$ cat src/rtl/l1_servo_pkg.sv
// rtl/l1_servo_pkg.sv - shared types, default addresses and threshold step rule for the L1 threshold servo
package l1_servo_pkg;

  localparam int THRESH_BITS = 18;

  localparam logic [12:0] SCALER_BASE = 13'h0800;
  localparam logic [12:0] THRESH_BASE = 13'h0000;
  localparam logic [12:0] UPDATE_ADDR = 13'h1000;

  typedef logic [THRESH_BITS-1:0] thresh_t;

  typedef enum logic [2:0] {
    S_IDLE,
    S_RD_SCAL,
    S_CALC,
    S_WR_THR,
    S_NEXT,
    S_WR_UPD,
    S_ABORT
  } state_e;

  // Counts compare in 25 bits and threshold sums in THRESH_BITS+2 bits so no term can wrap.
  function automatic thresh_t servo_step(
    input thresh_t                thr,
    input logic [23:0]            cnt,
    input logic [23:0]            target,
    input logic [15:0]            band,
    input logic [THRESH_BITS+1:0] step,
    input thresh_t                tmin,
    input thresh_t                tmax
  );
    logic [24:0]            c25;
    logic [24:0]            t25;
    logic [24:0]            hi25;
    logic [24:0]            lo25;
    logic [THRESH_BITS+1:0] t_w;
    logic [THRESH_BITS+1:0] sum_w;
    logic [THRESH_BITS+1:0] diff_w;
    c25    = {1'b0, cnt};
    t25    = {1'b0, target};
    hi25   = t25 + {9'b0, band};
    lo25   = c25 + {9'b0, band};
    t_w    = {2'b0, thr};
    sum_w  = t_w + step;
    diff_w = t_w - step;
    servo_step = thr;
    if (c25 > hi25) begin
      servo_step = (sum_w > {2'b0, tmax}) ? tmax : sum_w[THRESH_BITS-1:0];
    end else if (lo25 < t25) begin
      servo_step = (t_w < ({2'b0, tmin} + step)) ? tmin : diff_w[THRESH_BITS-1:0];
    end
  endfunction

endpackage

$ cat src/rtl/l1_servo_wb_master.sv
// rtl/l1_servo_wb_master.sv - single-transaction Wishbone classic engine with ack timeout
module l1_servo_wb_master #(
  parameter int TIMEOUT = 255
) (
  input  logic        clk,
  input  logic        rst,
  input  logic        req,
  input  logic        we,
  input  logic [12:0] adr,
  input  logic [31:0] wdat,
  output logic        done,
  output logic        fail,
  output logic [31:0] rdat,
  output logic        wb_cyc_o,
  output logic        wb_stb_o,
  output logic        wb_we_o,
  output logic [12:0] wb_adr_o,
  output logic [31:0] wb_dat_o,
  input  logic [31:0] wb_dat_i,
  input  logic        wb_ack_i,
  input  logic        wb_err_i
);

  localparam int CW = $clog2(TIMEOUT + 1);

  logic          cyc_q, cyc_d;
  logic          we_q, we_d;
  logic [12:0]   adr_q, adr_d;
  logic [31:0]   dat_q, dat_d;
  logic [31:0]   rdat_q, rdat_d;
  logic          done_q, done_d;
  logic          fail_q, fail_d;
  logic [CW-1:0] cnt_q, cnt_d;

  // Requests are only accepted while the bus is idle; done/fail pulse in the cycle cyc drops.
  always_comb begin
    cyc_d  = cyc_q;
    we_d   = we_q;
    adr_d  = adr_q;
    dat_d  = dat_q;
    rdat_d = rdat_q;
    cnt_d  = cnt_q;
    done_d = 1'b0;
    fail_d = 1'b0;
    if (!cyc_q) begin
      if (req) begin
        cyc_d = 1'b1;
        we_d  = we;
        adr_d = adr;
        dat_d = wdat;
        cnt_d = '0;
      end
    end else if (wb_err_i) begin
      cyc_d  = 1'b0;
      fail_d = 1'b1;
    end else if (wb_ack_i) begin
      cyc_d  = 1'b0;
      done_d = 1'b1;
      if (!we_q) rdat_d = wb_dat_i;
    end else if (cnt_q == CW'(TIMEOUT - 1)) begin
      cyc_d  = 1'b0;
      fail_d = 1'b1;
    end else begin
      cnt_d = cnt_q + 1'b1;
    end
  end

  always_ff @(posedge clk or posedge rst) begin
    if (rst) begin
      cyc_q  <= 1'b0;
      we_q   <= 1'b0;
      adr_q  <= '0;
      dat_q  <= '0;
      rdat_q <= '0;
      cnt_q  <= '0;
      done_q <= 1'b0;
      fail_q <= 1'b0;
    end else begin
      cyc_q  <= cyc_d;
      we_q   <= we_d;
      adr_q  <= adr_d;
      dat_q  <= dat_d;
      rdat_q <= rdat_d;
      cnt_q  <= cnt_d;
      done_q <= done_d;
      fail_q <= fail_d;
    end
  end

  assign wb_cyc_o = cyc_q;
  assign wb_stb_o = cyc_q;
  assign wb_we_o  = we_q;
  assign wb_adr_o = adr_q;
  assign wb_dat_o = dat_q;
  assign rdat     = rdat_q;
  assign done     = done_q;
  assign fail     = fail_q;

endmodule

$ cat src/rtl/l1_threshold_servo.sv
// rtl/l1_threshold_servo.sv - per-pass read of beam scalers, threshold stepping, write-back and commit
module l1_threshold_servo
  import l1_servo_pkg::*;
#(
  parameter int          NBEAMS      = 2,
  parameter int          THRESH_BITS = l1_servo_pkg::THRESH_BITS,
  parameter thresh_t     INIT_THRESH = 18'd4000,
  parameter thresh_t     THRESH_MIN  = 18'd100,
  parameter thresh_t     THRESH_MAX  = 18'd262143,
  parameter int          STEP        = 16,
  parameter logic [12:0] SCALER_BASE = l1_servo_pkg::SCALER_BASE,
  parameter logic [12:0] THRESH_BASE = l1_servo_pkg::THRESH_BASE,
  parameter logic [12:0] UPDATE_ADDR = l1_servo_pkg::UPDATE_ADDR,
  parameter int          TIMEOUT     = 255
) (
  input  logic        wb_clk_i,
  input  logic        wb_rst_i,
  input  logic        enable_i,
  input  logic        count_done_i,
  input  logic [23:0] target_i,
  input  logic [15:0] deadband_i,
  output logic        m_wb_cyc_o,
  output logic        m_wb_stb_o,
  output logic        m_wb_we_o,
  output logic [12:0] m_wb_adr_o,
  output logic [31:0] m_wb_dat_o,
  output logic [3:0]  m_wb_sel_o,
  input  logic [31:0] m_wb_dat_i,
  input  logic        m_wb_ack_i,
  input  logic        m_wb_err_i,
  output logic        busy_o,
  output logic        error_o,
  output logic        overrun_o,
  output logic [15:0] pass_count_o
);

  localparam int BW = (NBEAMS > 1) ? $clog2(NBEAMS) : 1;
  localparam logic [THRESH_BITS+1:0] STEP_W = (THRESH_BITS + 2)'(STEP);

  state_e        state_q, state_d;
  logic [BW-1:0] b_q, b_d;
  logic          issued_q, issued_d;
  logic          pending_q, pending_d;
  logic          overrun_q, overrun_d;
  logic          error_q, error_d;
  logic          en_q;
  logic [15:0]   pass_q, pass_d;
  thresh_t       new_thr_q, new_thr_d;
  thresh_t       thr_q [NBEAMS];
  thresh_t       thr_d [NBEAMS];

  logic        req;
  logic        req_we;
  logic [12:0] req_adr;
  logic [31:0] req_wdat;
  logic        done;
  logic        fail;
  logic [31:0] rdat;
  logic [12:0] beam_ofs;
  logic        unused_rdat_hi;

  assign beam_ofs       = {{(11 - BW){1'b0}}, b_q, 2'b00};
  assign unused_rdat_hi = ^rdat[31:24];

  always_comb begin
    state_d   = state_q;
    b_d       = b_q;
    issued_d  = issued_q;
    pending_d = pending_q;
    overrun_d = overrun_q;
    error_d   = error_q;
    pass_d    = pass_q;
    new_thr_d = new_thr_q;
    thr_d     = thr_q;
    req       = 1'b0;
    req_we    = 1'b0;
    req_adr   = '0;
    req_wdat  = '0;

    if (enable_i && !en_q) error_d = 1'b0;

    case (state_q)
      S_IDLE: begin
        if (pending_q && enable_i) begin
          state_d   = S_RD_SCAL;
          b_d       = '0;
          pending_d = 1'b0;
        end
      end
      S_RD_SCAL: begin
        req     = !issued_q;
        req_adr = SCALER_BASE + beam_ofs;
        if (fail)      state_d = S_ABORT;
        else if (done) state_d = enable_i ? S_CALC : S_IDLE;
      end
      S_CALC: begin
        new_thr_d = servo_step(thr_q[b_q], rdat[23:0], target_i, deadband_i,
                               STEP_W, THRESH_MIN, THRESH_MAX);
        state_d   = enable_i ? S_WR_THR : S_IDLE;
      end
      S_WR_THR: begin
        req      = !issued_q;
        req_we   = 1'b1;
        req_adr  = THRESH_BASE + beam_ofs;
        req_wdat = {{(32 - THRESH_BITS){1'b0}}, new_thr_q};
        if (fail) begin
          state_d = S_ABORT;
        end else if (done) begin
          thr_d[b_q] = new_thr_q;
          state_d    = enable_i ? S_NEXT : S_IDLE;
        end
      end
      S_NEXT: begin
        if (!enable_i) begin
          state_d = S_IDLE;
        end else if (b_q == BW'(NBEAMS - 1)) begin
          state_d = S_WR_UPD;
        end else begin
          b_d     = b_q + 1'b1;
          state_d = S_RD_SCAL;
        end
      end
      S_WR_UPD: begin
        req      = !issued_q;
        req_we   = 1'b1;
        req_adr  = UPDATE_ADDR;
        req_wdat = 32'h1;
        if (fail) begin
          state_d = S_ABORT;
        end else if (done) begin
          pass_d  = pass_q + 1'b1;
          state_d = S_IDLE;
        end
      end
      S_ABORT: begin
        error_d = 1'b1;
        state_d = S_IDLE;
      end
      default: state_d = S_IDLE;
    endcase

    if (req) issued_d = 1'b1;
    if (done || fail) issued_d = 1'b0;

    // A pulse that finds one already waiting is dropped and flagged.
    if (count_done_i && enable_i) begin
      if (pending_q) overrun_d = 1'b1;
      else           pending_d = 1'b1;
    end
  end

  always_ff @(posedge wb_clk_i or posedge wb_rst_i) begin
    if (wb_rst_i) begin
      state_q   <= S_IDLE;
      b_q       <= '0;
      issued_q  <= 1'b0;
      pending_q <= 1'b0;
      overrun_q <= 1'b0;
      error_q   <= 1'b0;
      en_q      <= 1'b0;
      pass_q    <= '0;
      new_thr_q <= INIT_THRESH;
      for (int i = 0; i < NBEAMS; i++) thr_q[i] <= INIT_THRESH;
    end else begin
      state_q   <= state_d;
      b_q       <= b_d;
      issued_q  <= issued_d;
      pending_q <= pending_d;
      overrun_q <= overrun_d;
      error_q   <= error_d;
      en_q      <= enable_i;
      pass_q    <= pass_d;
      new_thr_q <= new_thr_d;
      thr_q     <= thr_d;
    end
  end

  l1_servo_wb_master #(
    .TIMEOUT(TIMEOUT)
  ) u_wb_master (
    .clk      (wb_clk_i),
    .rst      (wb_rst_i),
    .req      (req),
    .we       (req_we),
    .adr      (req_adr),
    .wdat     (req_wdat),
    .done     (done),
    .fail     (fail),
    .rdat     (rdat),
    .wb_cyc_o (m_wb_cyc_o),
    .wb_stb_o (m_wb_stb_o),
    .wb_we_o  (m_wb_we_o),
    .wb_adr_o (m_wb_adr_o),
    .wb_dat_o (m_wb_dat_o),
    .wb_dat_i (m_wb_dat_i),
    .wb_ack_i (m_wb_ack_i),
    .wb_err_i (m_wb_err_i)
  );

  assign m_wb_sel_o   = 4'hF;
  assign busy_o       = (state_q != S_IDLE);
  assign error_o      = error_q;
  assign overrun_o    = overrun_q;
  assign pass_count_o = pass_q;

endmodule

$ cat config.mk
export PLATFORM = ihp-sg13g2
export DESIGN_NAME = l1_threshold_servo
export DESIGN_NICKNAME = d
export VERILOG_FILES = /design/src/rtl/l1_servo_pkg.sv /design/src/rtl/l1_servo_wb_master.sv /design/src/rtl/l1_threshold_servo.sv
export SDC_FILE = /design/constraint.sdc
export NUM_CORES = 1
export LEC_CHECK = 0
export ABC_AREA = 1
export ABC_CLOCK_PERIOD_IN_PS = 6350
export BUFFER_PORTS_ARGS = -buffer_cell sg13g2_buf_2
export CAP_MARGIN = 20
export CORE_UTILIZATION = 54
export CTS_BUF_LIST = sg13g2_buf_8
export DETAILED_ROUTE_END_ITERATION = 10
export GPL_TIMING_DRIVEN = 0
export PLACE_DENSITY = 0.82
export SYNTH_ARGS = -nofsm -noshare
export SYNTH_HDL_FRONTEND = slang
export SYNTH_SLANG_ARGS = --single-unit
$ cat constraint.sdc
create_clock -name wb_clk_i -period 6.35 [get_ports wb_clk_i]
set_input_delay 0.635 -clock wb_clk_i [delete_from_list [all_inputs] [get_ports wb_clk_i]]
set_output_delay 0.635 -clock wb_clk_i [all_outputs]
set_load 0.02 [all_outputs]
==> metrics.txt <==
most frequent CP cell nand2_2; Metal4 Track Usage GR 0.359%; gr usage total 10.3%; Skew-Pair Late Insertion Delay 0.30 ns; cell with the most instances after synthesis nand2_1; worst min-delay path category reg -> reg; total global routing overflow 0; transition time at the pin with the least slew margin 0.743 ns; Top Usage Layer GRT Metal2; Clock Power Share 23.3%; detailed placement HPWL 27.9 mm; Metal3 usage 15.8%; initial antenna violation count 0; Seq pwr share 44.6%; post-synthesis sequential element count 136; CTS tree built; kind of start point of the critical path input port; type of destination of the critical path register; RSZ-0062 raised after global routing no; part of the total power dissipated in combinational logic 32.1%; Arr. time, crit path 3.82 ns; Area Overhead vs Synth 16.8%; standard-cell rows 45; height of the die 210 um; leading post-synthesis cells by instance count nand2_1 (282), inv_1 (190), nor2_1 (147), dfrbpq_1 (136), o21ai_1 (93); weighted congestion at the end of routability-driven global placement 0.554; net total in the final layout 1650; tap cells 0; Layout Cell Area excl Fill 19300 um^2; Diodes inserted 0; TritonRoute pass-1 iters 5; cts bufs inserted 49; maximum achievable frequency 275 MHz; post-layout util 65.1%; required time reported for the critical path endpoint 6.52 ns; total power 3.63 mW; number of nets with antenna violations after routing 0; power density over the cells 188 nW/um^2; clock input transition at the sequential cells of the worst setup and hold paths 0.02 ns; Post-Place Cell Area 18100 um^2; clock buffer depth 3; Setup Total Neg Slack 0 ns; DRC violations left 0; max-fanout violation count 1; grt Metal2 use 26.3%; Resized cells post-CTS 0; crit share post-route 57.4%; post-synthesis instance total 1332; leakage power summed over all cells 752 nW; total of hold buffers inserted after clock tree synthesis 0; Setup Skew 0.0126 ns; warning count from the yosys run 1; cell type with the largest total area after synthesis dfrbpq_1; routed length per placed instance 21.9 um; most used flip-flop cell after synthesis dfrbpq_1; width of the chip 210 um; final hold viol count 0; total I/O pin count 149; CTS sink count 136; core area 29600 um^2; via count of the first global-routing pass 8709; minimum clock period after layout 3.64 ns; MaxCap Viol Count 0; portion of synthesized cell area occupied by the leading cell type 40.3%; maximum single-stage delay on the critical path 0.17 ns; Buffers on Ports 111; Routed WL 34.6 mm; average cell area after synthesis 12.4 um^2; worst supply voltage drop on vdd 0.00797 V; cell area after technology mapping 16500 um^2; number of setup violations in the final report 0; initial detailed-routing violation count 448; post-synth cell types 34; internal cell power 2.53 mW; wire length of the first global-routing pass 54.6 mm; switching power as a share of total power 30.3%; CTS root buf buf_8; floorplan die area 44100 um^2; slowest cell on the critical path o21ai_1; vias per cell 5.70; share of layout cells above drive strength 1 13.8%; number of pins exceeding their max-slew limit in the final report 0; total net switching power 1.10 mW; Filler Cells Inserted 1552; critical path type in -> reg; critical path fanouts, max 8; count of H-tree levels built during CTS 5; biggest area contributors in the synthesized netlist dfrbpq_1 (40%), nand2_1 (12%), nor2_1 (6.5%); Worst slew margin 70.4%; failing checks fanout limit; vias after detailed routing 8989; largest net degree at the start of global routing 17; starting utilization of the core area 55.8%; portion of the post-synthesis area used by sequential elements 40.3%; multi-input gate area in the final layout 8240 um^2; register cell area after layout 6660 um^2; combined buffer and inverter count along the critical path 6; result of the run finished, violations left; post-CTS setup buffers 0; cell family with most CP delay simple AND/OR/NAND/NOR gates
-- routing by layer --
| layer | up-vias | routed length, um |
|---|---|---|
| Metal1 | 4734 | - |
| Metal2 | 3996 | 18500 |
| Metal3 | 259 | 14600 |
| Metal4 | 0 | 1500 |
| Metal5 | - | 0 |
-- registers in the layout, summed over array words and instances, names as in the netlist --
name	count
pending_q	1
overrun_o	1
u_wb_master.cnt_q	8
u_wb_master.wb_adr_o	3
u_wb_master.done	1
u_wb_master.wb_dat_o	18
state_q	3
en_q	1
b_q	1
issued_q	1
thr_q	36
pass_count_o	16
error_o	1
u_wb_master.wb_cyc_o	1
u_wb_master.rdat	24
u_wb_master.fail	1
u_wb_master.wb_we_o	1
new_thr_q	18
-- through the flow --
step           setup WS [ns]  cells  hold WS [ns]
2_1_floorplan           3.18   1358         0.263
3_3_place_gp            2.20   1469         0.268
3_5_place_dp            2.42   1521         0.274
4_1_cts                 2.73   1578         0.282
5_1_grt                 2.27   1578         0.292
6_report                2.71   1578         0.282
-- area by class of cell --
class                           instances  area share [%]
Multi-Input combinational cell        932            42.7
Sequential cell                       136            34.5
Timing Repair Buffer                  163            7.17
Clock buffer                           49            5.99
Inverter                              193            5.49
Buffer                                 69            2.89
Tie cell                               28            1.05
Clock inverter                          8           0.226
-- power groups by stage --
stage               sequential (mW)  clock (mW)  combinational (mW)
finish                         1.62       0.847                1.17
global route                   1.64       0.894                1.30
CTS                            1.62       0.855                1.16
detailed placement             1.63           0                1.15
global placement               1.63           0                1.09
floorplan                      1.63           0               0.833
-- path summary, 6_finish.rpt --
kind	startpoint	to	slack [ns]	depth (start not counted)
setup / recovery	deadband_i[0]	new_thr_q[15]	2.71	37
hold / removal	pass_count_o[15]	pass_count_o[15]	0.28	1
setup reg to reg	u_wb_master.rdat[0]	new_thr_q[15]	2.88	36
hold reg to reg	pass_count_o[15]	pass_count_o[15]	0.28	1
max in group asynchronous	wb_rst_i	thr_q[12]	4.79	6
min in group asynchronous	wb_rst_i	u_wb_master.wb_dat_o[16]	0.88	4
-- cell families (layout without fill, tap and decap cells) --
logic type / after synthesis / in the layout / share of synthesized area (%)
and+or+nand+nor: 688 / 688 / 34.0
buffers and inverters: 262 / 482 / 9.78
AOI/OAI and AO/OA: 187 / 187 / 10.7
DFF: 136 / 136 / 40.3
xor gates and xnor gates: 50 / 50 / 4.39
muxes: 7 / 7 / 0.768
other: 2 / 28 / 0.0878
-- cells in the final DEF, fill, tap and decap left out, types with 18 or more instances in the layout --
cell	n
nand2_1	282
inv_1	198
nor2_1	147
dfrbpq_1	136
buf_1	117
buf_2	111
o21ai_1	93
nand3_1	81
a21oi_1	72
buf_8	52
nand2b_1	51
xnor2_1	37
nand2_2	32
nor3_1	30
tielo	24
nor2b_1	18
No activity file was read; power rests on OpenSTA's default activity.
